==> config.mk <==
export PLATFORM = ihp-sg13g2
export DESIGN_NAME = multicycle_ctrl
export DESIGN_NICKNAME = d
export VERILOG_FILES = /design/src/rtl/mc_ctrl_pkg.sv /design/src/rtl/mc_decode.sv /design/src/rtl/multicycle_ctrl.sv
export SDC_FILE = /design/constraint.sdc
export NUM_CORES = 1
export LEC_CHECK = 0
export BUFFER_PORTS_ARGS = -buffer_cell sg13g2_buf_4
export CORE_MARGIN = 22
export CORE_UTILIZATION = 58
export DETAILED_ROUTE_END_ITERATION = 12
export PLACE_DENSITY = 0.95
export SYNTH_ARGS = -nofsm -noshare
export SYNTH_HDL_FRONTEND = slang
export SYNTH_SLANG_ARGS = --single-unit
==> constraint.sdc <==
create_clock -name clk -period 2.2 [get_ports clk]
set_input_delay 0.22 -clock clk [delete_from_list [all_inputs] [get_ports clk]]
set_output_delay 0.22 -clock clk [all_outputs]
set_load 0.01 [all_outputs]
==> src/rtl/mc_ctrl_pkg.sv <==
// Shared definitions for the multi-cycle MIPS control sequencer.
//  - opcode / funct encodings of the supported instruction subset
//  - FSM state encoding (S_IF..S_WB, exported on the debug 'state' port)
//  - instruction class enum latched in S_ID
//  - select / ALU control encodings driven onto the datapath
package mc_ctrl_pkg;

  localparam logic [5:0] OP_RTYPE = 6'b000000;
  localparam logic [5:0] OP_J     = 6'b000010;
  localparam logic [5:0] OP_BEQ   = 6'b000100;
  localparam logic [5:0] OP_ADDI  = 6'b001000;
  localparam logic [5:0] OP_ADDIU = 6'b001001;
  localparam logic [5:0] OP_LUI   = 6'b001111;
  localparam logic [5:0] OP_LW    = 6'b100011;
  localparam logic [5:0] OP_SW    = 6'b101011;

  localparam logic [5:0] FN_ADD   = 6'b100000;
  localparam logic [5:0] FN_SUB   = 6'b100010;

  typedef enum logic [2:0] {
    S_IF  = 3'd0,
    S_ID  = 3'd1,
    S_EXE = 3'd2,
    S_MEM = 3'd3,
    S_WB  = 3'd4
  } state_t;

  typedef enum logic [2:0] {
    CLS_R   = 3'd0,
    CLS_IMM = 3'd1,
    CLS_LW  = 3'd2,
    CLS_SW  = 3'd3,
    CLS_BEQ = 3'd4,
    CLS_LUI = 3'd5,
    CLS_J   = 3'd6,
    CLS_ILL = 3'd7
  } cls_t;

  localparam logic [2:0] ALU_IDLE = 3'b000;
  localparam logic [2:0] ALU_ADD  = 3'b001;
  localparam logic [2:0] ALU_SUB  = 3'b010;

  localparam logic [1:0] NPC_SEQ  = 2'b00;
  localparam logic [1:0] NPC_JMP  = 2'b01;
  localparam logic [1:0] NPC_BR   = 2'b11;

  localparam logic [1:0] EXT_LUI  = 2'b00;
  localparam logic [1:0] EXT_SIGN = 2'b10;

  localparam logic [1:0] DST_RT   = 2'b00;
  localparam logic [1:0] DST_RD   = 2'b01;

  localparam logic [1:0] WB_ALU   = 2'b00;
  localparam logic [1:0] WB_MEM   = 2'b01;
  localparam logic [1:0] WB_IMM   = 2'b11;

endpackage

==> src/rtl/mc_decode.sv <==
// Combinational instruction classifier.
//  i_op    : IR[31:26]
//  i_funct : IR[5:0]
//  o_cls   : instruction class (CLS_ILL for anything unsupported)
//  o_sub   : R-type subtract (only meaningful when o_cls == CLS_R)
module mc_decode
  import mc_ctrl_pkg::*;
(
  input  logic [5:0] i_op,
  input  logic [5:0] i_funct,
  output cls_t       o_cls,
  output logic       o_sub
);

  always_comb begin
    o_cls = CLS_ILL;
    o_sub = 1'b0;
    case (i_op)
      OP_RTYPE: begin
        if (i_funct == FN_ADD) begin
          o_cls = CLS_R;
        end else if (i_funct == FN_SUB) begin
          o_cls = CLS_R;
          o_sub = 1'b1;
        end
      end
      OP_ADDI, OP_ADDIU: o_cls = CLS_IMM;
      OP_LW:             o_cls = CLS_LW;
      OP_SW:             o_cls = CLS_SW;
      OP_BEQ:            o_cls = CLS_BEQ;
      OP_LUI:            o_cls = CLS_LUI;
      OP_J:              o_cls = CLS_J;
      default:           o_cls = CLS_ILL;
    endcase
  end

endmodule

==> src/rtl/multicycle_ctrl.sv <==
// Multi-cycle control sequencer for the MIPS subset datapath
// (add, sub, addi, addiu, lw, sw, beq, lui, j).
// Walks each instruction through IF/ID/EXE/MEM/WB, stalls on the
// instruction/data memory ready inputs and counts retired instructions.
//
// Ports:
//  clk, rst (async, active-low)
//  op, funct        : IR fields, valid from S_ID onward
//  beqout           : ALU zero flag, used in S_EXE of beq
//  imem_rdy         : instruction fetch data valid (looked at only in S_IF)
//  dmem_rdy         : data access complete (looked at only in S_MEM)
//  pc_wr, ir_wr     : PC / IR load enables
//  npc_sel          : next-PC source
//  DMWrite, dmem_req: data memory write strobe / request
//  RegWrt           : register file write enable (one cycle, S_WB)
//  ExtOp, ALUctr, mux4_5sel, mux4_32sel, mux2sel : datapath selects
//  state            : current FSM state (debug)
//  retired          : instructions completed since reset (wraps)
//
// Handshake: imem_rdy / dmem_rdy act as "ready" for a request the FSM
// holds continuously (fetch in S_IF, dmem_req in S_MEM). The transfer
// completes in the cycle the ready input is high; the FSM advances on
// that clock edge and never drops the request before then.
module multicycle_ctrl
  import mc_ctrl_pkg::*;
#(
  parameter int CNT_W = 32
) (
  input  logic             clk,
  input  logic             rst,
  input  logic [5:0]       op,
  input  logic [5:0]       funct,
  input  logic             beqout,
  input  logic             imem_rdy,
  input  logic             dmem_rdy,
  output logic             pc_wr,
  output logic             ir_wr,
  output logic [1:0]       npc_sel,
  output logic             DMWrite,
  output logic             dmem_req,
  output logic             RegWrt,
  output logic [1:0]       ExtOp,
  output logic [2:0]       ALUctr,
  output logic [1:0]       mux4_5sel,
  output logic [1:0]       mux4_32sel,
  output logic             mux2sel,
  output logic [2:0]       state,
  output logic [CNT_W-1:0] retired
);

  state_t           r_state;
  state_t           w_next;
  cls_t             r_cls;
  logic             r_sub;
  cls_t             w_cls;
  logic             w_sub;
  logic             w_retire;
  logic [CNT_W-1:0] r_retired;

  mc_decode u_decode (
    .i_op    (op),
    .i_funct (funct),
    .o_cls   (w_cls),
    .o_sub   (w_sub)
  );

  always_ff @(posedge clk or negedge rst) begin
    if (!rst) begin
      r_state <= S_IF;
    end else begin
      r_state <= w_next;
    end
  end

  // Class is captured once in S_ID so EXE/MEM/WB selects stay stable even
  // if the IR fields wobble later.
  always_ff @(posedge clk or negedge rst) begin
    if (!rst) begin
      r_cls <= CLS_ILL;
      r_sub <= 1'b0;
    end else if (r_state == S_ID) begin
      r_cls <= w_cls;
      r_sub <= w_sub;
    end
  end

  always_ff @(posedge clk or negedge rst) begin
    if (!rst) begin
      r_retired <= '0;
    end else if (w_retire) begin
      r_retired <= r_retired + CNT_W'(1);
    end
  end

  always_comb begin
    w_next     = r_state;
    w_retire   = 1'b0;
    pc_wr      = 1'b0;
    ir_wr      = 1'b0;
    npc_sel    = NPC_SEQ;
    DMWrite    = 1'b0;
    dmem_req   = 1'b0;
    RegWrt     = 1'b0;
    ExtOp      = EXT_LUI;
    ALUctr     = ALU_IDLE;
    mux4_5sel  = DST_RT;
    mux4_32sel = WB_ALU;
    mux2sel    = 1'b0;

    // Datapath selects come from the latched class and are held from EXE
    // through WB so the ALU result and writeback path never glitch.
    if (r_state == S_EXE || r_state == S_MEM || r_state == S_WB) begin
      case (r_cls)
        CLS_R: begin
          ALUctr    = r_sub ? ALU_SUB : ALU_ADD;
          mux4_5sel = DST_RD;
        end
        CLS_IMM, CLS_SW: begin
          ExtOp   = EXT_SIGN;
          ALUctr  = ALU_ADD;
          mux2sel = 1'b1;
        end
        CLS_LW: begin
          ExtOp      = EXT_SIGN;
          ALUctr     = ALU_ADD;
          mux2sel    = 1'b1;
          mux4_32sel = WB_MEM;
        end
        CLS_BEQ: ALUctr = ALU_SUB;
        CLS_LUI: mux4_32sel = WB_IMM;
        default: ;
      endcase
    end

    case (r_state)
      S_IF: begin
        // Gated by rst so no PC/IR load can escape while reset is held.
        pc_wr = imem_rdy & rst;
        ir_wr = imem_rdy & rst;
        if (imem_rdy) w_next = S_ID;
      end
      S_ID: begin
        case (w_cls)
          CLS_J: begin
            pc_wr    = 1'b1;
            npc_sel  = NPC_JMP;
            w_retire = 1'b1;
            w_next   = S_IF;
          end
          CLS_ILL: begin
            w_retire = 1'b1;
            w_next   = S_IF;
          end
          default: w_next = S_EXE;
        endcase
      end
      S_EXE: begin
        case (r_cls)
          CLS_BEQ: begin
            // PC already holds PC+4 from IF; a taken branch overrides it.
            pc_wr    = beqout;
            npc_sel  = beqout ? NPC_BR : NPC_SEQ;
            w_retire = 1'b1;
            w_next   = S_IF;
          end
          CLS_LW, CLS_SW:            w_next = S_MEM;
          CLS_R, CLS_IMM, CLS_LUI:   w_next = S_WB;
          default:                   w_next = S_IF;
        endcase
      end
      S_MEM: begin
        dmem_req = 1'b1;
        DMWrite  = (r_cls == CLS_SW);
        if (dmem_rdy) begin
          if (r_cls == CLS_SW) begin
            w_retire = 1'b1;
            w_next   = S_IF;
          end else begin
            w_next = S_WB;
          end
        end
      end
      S_WB: begin
        RegWrt   = 1'b1;
        w_retire = 1'b1;
        w_next   = S_IF;
      end
      default: w_next = S_IF;
    endcase
  end

  assign state   = r_state;
  assign retired = r_retired;

endmodule

* Word-level counts from Yosys, hierarchy flattened
Cells that the tools add are included.
** Storage, ports and cells
- Register bits after elaboration :: 39
- Latch bits :: 0
- Memory bits (writable) :: 0
- Bits in read-only memories :: 0
- Output and inout port bits :: 52
- Memories :: 0
** Operators by class
- Add/subtract/negate cells :: 1
- Multiply operators :: 0
- Div/mod/pow operators :: 0
- Magnitude comparators :: 0
- Equality and inequality tests :: 22
- Shifts and indexed selects :: 0
- Muxes and demuxes :: 39
- Bitwise logic cells :: 1
- Reductions and logical operators :: 11
** Operators by type and width (count)
- $add A32 B1 Y32 const B :: 1
- $eq A6 B6 Y1 const B :: 4
- $pmux W3 S7 :: 1
- $eq A6 B4 Y1 const B :: 3
- $mux W3 :: 6
- $mux W1 :: 17
- $mux W2 :: 8
- $eq A3 B3 Y1 const B :: 5
- $eq A3 B2 Y1 const B :: 4
- $pmux W3 S4 :: 1
- $pmux W2 S2 :: 2
- $eq A3 B1 Y1 const B :: 2
- $eq A6 B2 Y1 const B :: 1
- $eq A6 B3 Y1 const B :: 1
- $logic_not A3 Y1 :: 2
- $logic_not A6 Y1 :: 1
- $pmux W2 S3 :: 1
- $pmux W3 S2 :: 1
- $reduce_or A2 Y1 :: 3
- $reduce_or A3 Y1 :: 2
- $ne A2 B2 Y1 const B :: 2
- $pmux W1 S4 :: 1
- $pmux W1 S3 :: 1
- $logic_or A1 B1 Y1 :: 2
- other kinds (2) :: 2

* Logic depth before layout (Yosys ltp)
Gate-level depths: netlist (run 1).
- Word-level depth :: 8
- Depth in mapped cells :: 9
- Mapped depth without buffers :: 6

* By module
From an unflattened synthesis (run 1), not the netlist that was laid out.
** Second synthesis, totals
- Cell total of the unflattened synthesis :: 238
- Area total of the unflattened synthesis :: 3986.2 um^2
** Modules (own cells, without submodules)
- multicycle_ctrl :: instances 1, cells each 209, area each 3685.0 um^2
- mc_decode :: instances 1, cells each 29, area each 301.2 um^2

* Worst setup path before layout (run 1)
Ideal clock, no wire load.
- Path type :: flip-flop to flip-flop
- From :: reg r_retired[14] (netlist: retired[14])
- To :: reg r_retired[30] (netlist: retired[30])
- Arrival :: 1.124 ns
- Setup slack :: 0.952 ns
- Stages on the path, launching flop included :: 7
- Buffers on the path :: 0
- Period minus slack after synthesis :: 1.248 ns
- Cell sequence :: dfrbpq_1 and4_1 and4_1 and3_1 and4_1 nand4_1 xnor2_1
** On the way
- Word-level cells in the longest chain between the ends :: 1
** Ends and longest elaborated chain
- start: declaration :: RTL line multicycle_ctrl.sv:58 : logic [CNT_W-1:0] r_retired;
- start signal: assignment :: RTL line multicycle_ctrl.sv:91 : r_retired <= r_retired + CNT_W'(1);
- $add A32 B1 Y32 :: RTL line multicycle_ctrl.sv:91
Every way passes these cells.
A chain may end at the register's enable or synchronous reset.

* Worst setup path after layout (run 1)
- From :: reg r_state[1] (netlist: state[1])
- To :: reg r_retired[19] (netlist: retired[19])
** On the way
- Word-level cells in the longest chain between the ends :: 2
- Elaborated cells on any way between the ends :: 5
- Classes of those cells :: eq/ne: 4; mux: 1
** Ends and longest elaborated chain
- start: declaration :: RTL line multicycle_ctrl.sv:51 : state_t r_state;
- start signal: assignment :: RTL line multicycle_ctrl.sv:71 : r_state <= w_next;
- $eq A3 B3 Y1 (tied with other cells) :: RTL line multicycle_ctrl.sv:135 : case (r_state)
- $pmux W1 S4 (*) :: RTL line multicycle_ctrl.sv:135
Mark *: on every way between the ends. The rest lies on a longest branch, timed or not.

==> out/qor.txt, run 1 <==
Setup CP Type = flop to flop
Power share of the sequential group = 0.567
Endpoint type of the worst setup path = flop
First-pass GRT wire length = 14.1 mm
Avg Cell Area, Syn = 16.6 um^2
CTS Buffer Depth = 2
Simple-gate share of the synthesized area = 0.314
Grt total ovfl = 0
Main combinational cell family by area after synthesis = simple AND/OR/NAND/NOR gates
Part of the cycle the worst path needs = 0.784
Cts hold-fix bufs = 0
Maximum vdd drop = 2210 uV
Die W = 128 um
Final setup violation count = 0
Switching power = 0.586 mW
Leakage = 147 nW
Vias = 2073
Origin of the critical flop-to-flop path = state[1]$_DFFE_PN0P_
Critical path launch point type = flop
CP arrival = 1.82 ns
Num CTS Buffers = 9
Worst slack, placed = 0.459 ns
DR top layer = Metal5
Max-Slew Margin vs Limit = 0.901
Sequential-to-total area share from yosys stat = 0.465
Worst Path Required = 2.30 ns
Hold slack = 0.210 ns
Area Growth Syn to Fin = 27.2%
Well Taps = 0
TritonRoute pass-1 iters = 4
Postcts setup bufs = 0
Clock transition at path regs = 0.04 ns
Final setup TNS = 0 ns
Drt wl/cell = 27.1 um
Max-fanout violation count = 0
CP peak stage delay = 0.23 ns
Core box area = 0.00699 mm^2
Ports = 69
Clock latency on the worst-skew pair = 0.22 ns
Final WS setup = 0.476 ns
Max H-tree Level = 3
Max FO, Critical Path = 8
Largest net degree at the start of global routing = 9
Global placer's final weighted congestion = 0.549
Tmin final = 1.72 ns
Worst Tran Pin Value = 0.247 ns
Tot GR Track Use = 0.0784
Row count = 22
RSZ-0062 raised after global routing = no
DRC Markers = 0
Combinational fraction of design power = 0.290
WL Metal2 = 5.29 mm
TritonCTS clock tree = done
Complex-gate fraction of the synthesized area = 0.0614
Crit path from = state[1]$_DFFE_PN0P_
N_diodes = 0
CTS root buf = buf_4
Vias in the first global route = 2091
Mux cell area share after synthesis = 0.00442
Distinct cells, synth = 31
Register bit total from synthesis = 39
Initial drt markers = 128
Cell Pwr Density = 405 mW/mm^2
Vias per inst = 6.21
Ys Warns = 1
Final WL = 9.05 mm
Filler instances = 311
Synth Cell Area = 0.00411 mm^2
Initial antenna violation count = 0
Internal power = 1.53 mW
Number of clock sinks = 39
Max Cap Viol = 0
Fmax = 580 MHz
Cell mode on critical path = buf_1
Dpl hpwl = 7.22 mm
CP max-delay cell = nor4_1
DR WL Metal3 = 3.60 mm
Final nets = 352
Xor/xnor share of the synthesized area = 0.113
Sw Ratio = 0.277
Die height = 128 um
Finished Core Util = 0.748
CP Cell Sequence = buf_1 > nand2b_1 > nor4_1 > a221oi_1 > nand2b_2 > buf_1 > buf_1 > nand4_1 > xnor2_1
Final hold viol count = 0
Final Slew Violations = 0
Metal4 routed WL = 155 um
Detail Route Antenna Nets = 0
Hold WC Path Type = primary input to async pin
Worst clock skew = 0.00428 ns
PostCTS Resize Cnt = 0
Run status = completed
Share of cells above drive strength 1 = 0.228
Port Buf Inserts = 65
Clk pwr share = 0.143
Mapped Cells = 248
Die footprint = 0.0164 mm^2
Reg2Reg Depth = 9
Starting density of the core = 0.588
==> cells in the mapped netlist (all sizes together) <==
| library cell | n | share of area |
|---|---|---|
| or2 | 4 | 0.0088 |
| nand4 | 22 | 0.058 |
| nor2 | 14 | 0.025 |
| tielo | 1 | 0.0018 |
| buf | 12 | 0.032 |
| a22oi | 1 | 0.0026 |
| nand2 | 18 | 0.032 |
| a21o | 2 | 0.0062 |
| xor2 | 2 | 0.0071 |
| nor3 | 8 | 0.018 |
| o21ai | 11 | 0.024 |
| nand3b | 2 | 0.0062 |
| nor4 | 5 | 0.016 |
| inv | 6 | 0.0080 |
| nand2b | 8 | 0.019 |
| nand3 | 13 | 0.029 |
| xnor2 | 30 | 0.11 |
| nor2b | 8 | 0.018 |
| or3 | 2 | 0.0062 |
| a221oi | 3 | 0.011 |
| dfrbpq | 39 | 0.47 |
| and3 | 8 | 0.025 |
| mux2 | 1 | 0.0044 |
| and2 | 12 | 0.027 |
| and4 | 8 | 0.028 |
| a21oi | 8 | 0.018 |
==> power groups by stage <==
stage / registers (mW) / logic [mW] / clock network, mW
finish: 1.20 / 0.613 / 0.303
global route: 1.22 / 0.670 / 0.330
CTS: 1.20 / 0.613 / 0.308
detailed placement: 1.21 / 0.607 / 0
global placement: 1.21 / 0.583 / 0
floorplan: 1.21 / 0.364 / 0
==> critical path, delay by kind of cell, from the launching register on <==
kind                   cells  cell delay [ns]
AND/OR/NAND/NOR            4             0.64
buffers and inverters      3             0.47
flip-flops                 1             0.18
AO/OA/AOI/OAI              1             0.18
XOR/XNOR                   1             0.13
==> layout by cell type, fill, tap and decap left out <==
| master | count |
|---|---|
| a21o_1 | 2 |
| a21oi_1 | 8 |
| a221oi_1 | 3 |
| a22oi_1 | 1 |
| and2_1 | 12 |
| and3_1 | 8 |
| and4_1 | 8 |
| buf_1 | 21 |
| buf_4 | 74 |
| dfrbpq_1 | 39 |
| inv_1 | 7 |
| mux2_1 | 1 |
| nand2_1 | 18 |
| nand2b_1 | 7 |
| nand2b_2 | 1 |
| nand3_1 | 13 |
| nand3b_1 | 2 |
| nand4_1 | 22 |
| nor2_1 | 14 |
| nor2b_1 | 8 |
| nor3_1 | 8 |
| nor4_1 | 4 |
| nor4_2 | 1 |
| o21ai_1 | 11 |
| or2_1 | 4 |
| or3_1 | 2 |
| tielo | 3 |
| xnor2_1 | 30 |
| xor2_1 | 2 |
==> sequential cells by signal, indices dropped and copies added, names as in the netlist <==
signal,flops
r_sub,1
state,3
retired,32
r_cls,3
==> worst paths after layout <==
kind | end | slack, ns
setup / recovery | retired[19]$_DFFE_PN0P_ | 0.48
hold / removal | retired[12]$_DFFE_PN0P_ | 0.21
setup reg to reg | retired[19]$_DFFE_PN0P_ | 0.48
hold reg to reg | retired[31]$_DFFE_PN0P_ | 0.30
max in group asynchronous | retired[1]$_DFFE_PN0P_ | 1.30
min in group clk | state[2]$_DFFE_PN0P_ | 0.21
==> logic make-up (layout without fill, tap and decap cells) <==
group / after synthesis / after routing
buffers and inverters: 18 / 102
xor gates and xnor gates: 32 / 32
DFF: 39 / 39
muxes: 1 / 1
other: 1 / 3
AOI/OAI and AO/OA: 25 / 25
and+or+nand+nor: 132 / 132
==> layer usage <==
metal,vias to the layer above,global-route usage
Metal2,959,0.228
Metal3,35,0.102
Metal5,-,0
Metal4,2,0
Metal1,1077,-
==> through the flow <==
step | instance area (um^2) | power [mW] | instances
floorplan | 4120 | 1.58 | 250
global route | 5220 | 2.22 | 334
global placement | 5090 | 1.79 | 324
finish | 5220 | 2.12 | 334
detailed placement | 5090 | 1.82 | 324
CTS | 5220 | 2.12 | 334
==> area by class of cell <==
cell class	count	area, um^2	share of cell area
clock inverter	1	5.44	0.00104
inverter	6	32.7	0.00625
timing repair buffer	86	1100	0.210
multi-input combinational	190	2030	0.388
tie	3	21.8	0.00417
sequential	39	1910	0.366
clock buffer	9	131	0.0250
Note: power is estimated with default switching activity, not from simulation.
==> run 2: changes to the inputs <==
- CORE_ASPECT_RATIO: unset -> 2
- CORE_UTILIZATION: 58 -> 53
- PLACE_DENSITY: 0.95 -> 0.9
- clock period: 2.2 -> 1.7 ns (I/O delays scaled with it)
==> out/qor.txt, run 2 (same netlist as run 1, synthesis figures left out) <==
Run status = completed
Final Slew Violations = 0
Share of cells above drive strength 1 = 0.228
Cell Pwr Density = 523 mW/mm^2
CP arrival = 1.60 ns
Filler instances = 374
Initial antenna violation count = 0
Max-Slew Margin vs Limit = 0.898
PostCTS Resize Cnt = 0
Number of clock sinks = 39
Ports = 69
Detail Route Antenna Nets = 0
Vias per inst = 6.34
Dpl hpwl = 7.52 mm
Worst Path Required = 1.80 ns
CTS Buffer Depth = 2
Critical path launch point type = flop
CTS root buf = buf_4
Global placer's final weighted congestion = 0.532
Worst Tran Pin Value = 0.255 ns
Pwr Total = 2.73 mW
Vias in the first global route = 1966
Worst clock skew = 0.00431 ns
Fmax = 669 MHz
Setup CP Type = flop to flop
Hold WC Path Type = primary input to async pin
Final setup violation count = 0
Tot GR Track Use = 0.0752
RSZ-0062 raised after global routing = no
Num CTS Buffers = 9
Largest net degree at the start of global routing = 9
Hold slack = 0.151 ns
Vias = 2111
TritonCTS clock tree = done
Finished Layout Cells = 333
Max Cap Viol = 0
Initial drt markers = 163
DRC Markers = 0
Leakage = 175 nW
Die footprint = 0.0179 mm^2
Final hold viol count = 0
Cts hold-fix bufs = 0
Final WL = 9.11 mm
Max H-tree Level = 3
TritonRoute pass-1 iters = 4
Grt total ovfl = 0
Well Taps = 0
Part of the cycle the worst path needs = 0.879
Postcts setup bufs = 0
Port Buf Inserts = 65
Clock latency on the worst-skew pair = 0.22 ns
Final nets = 351
Max FO, Critical Path = 8
Area Growth Syn to Fin = 27.0%
First-pass GRT wire length = 14.2 mm
Row count = 32
Final setup TNS = 0 ns
Maximum vdd drop = 3800 uV
Max reg flops = 32
Drt wl/cell = 27.3 um
Core box area = 0.00749 mm^2
Clock transition at path regs = 0.04 ns
Tmin final = 1.49 ns
Most frequent standard cell in the layout excluding fill and tap cells = buf_4
Starting density of the core = 0.548
Placed Instances = 323
Finished Core Util = 0.696
Die W = 106 um
Max-fanout violation count = 0
Endpoint type of the worst setup path = flop
Die height = 169 um
Most frequent cells in the layout = buf_4, dfrbpq_1, xnor2_1
N_diodes = 0
[run 2: cell types whose count changed in the layout (fill, tap and decap cells not counted), sizes merged]
| cell | delta |
|---|---|
| buf | -1 |
[run 2: where the power goes]
group / switching (mW) / internal (mW)
clock network: 0.193 / 0.195
logic: 0.434 / 0.354
registers: 0.117 / 1.44
total: 0.745 / 1.99
[run 2: per-stage QoR]
step	worst slack [ns]	instance area, um^2
after global placement	0.279	5080
after floorplan	0.452	4120
after global routing	0.0668	5220
after CTS	0.190	5220
final	0.206	5220
after detailed placement	0.247	5080
[run 2: layer usage]
metal	vias up	share of wire	global-route usage	wire (um)
Metal1	1073	-	-	-
Metal2	955	0.61	0.240	5600
Metal3	79	0.33	0.0797	2970
Metal4	4	0.057	0	519
Metal5	-	0.0019	0	17
[run 2: worst max-delay path: stages (launching register included)]
cell      delay, ns
dfrbpq_1       0.27
nand2b_1       0.12
nor4_1         0.23
a221oi_1       0.16
nand2b_2       0.10
buf_1          0.18
nand4_1        0.20
xnor2_1        0.13
[run 2: cell type report]
class                      count  area (um^2)  area share
multi-input combinational    190         2030       0.389
inverter                       6         32.7     0.00626
timing repair buffer          85         1090       0.209
sequential                    39         1910       0.366
clock buffer                   9          131      0.0250
tie                            3         21.8     0.00417
clock inverter                 1         5.44     0.00104
[run 2: worst paths after layout]
| kind | depth (start not counted) | to | slack, ns | from |
|---|---|---|---|---|
| max | 7 | retired[9]$_DFFE_PN0P_ | 0.21 | state[0]$_DFFE_PN0P_ |
| max reg2reg | 7 | retired[9]$_DFFE_PN0P_ | 0.21 | state[0]$_DFFE_PN0P_ |
| min in group clk | 3 | state[2]$_DFFE_PN0P_ | 0.17 | dmem_rdy |
| min | 1 | retired[6]$_DFFE_PN0P_ | 0.15 | rst |
| min reg2reg | 1 | retired[31]$_DFFE_PN0P_ | 0.31 | retired[31]$_DFFE_PN0P_ |
| max in group asynchronous | 3 | retired[13]$_DFFE_PN0P_ | 1.00 | rst |
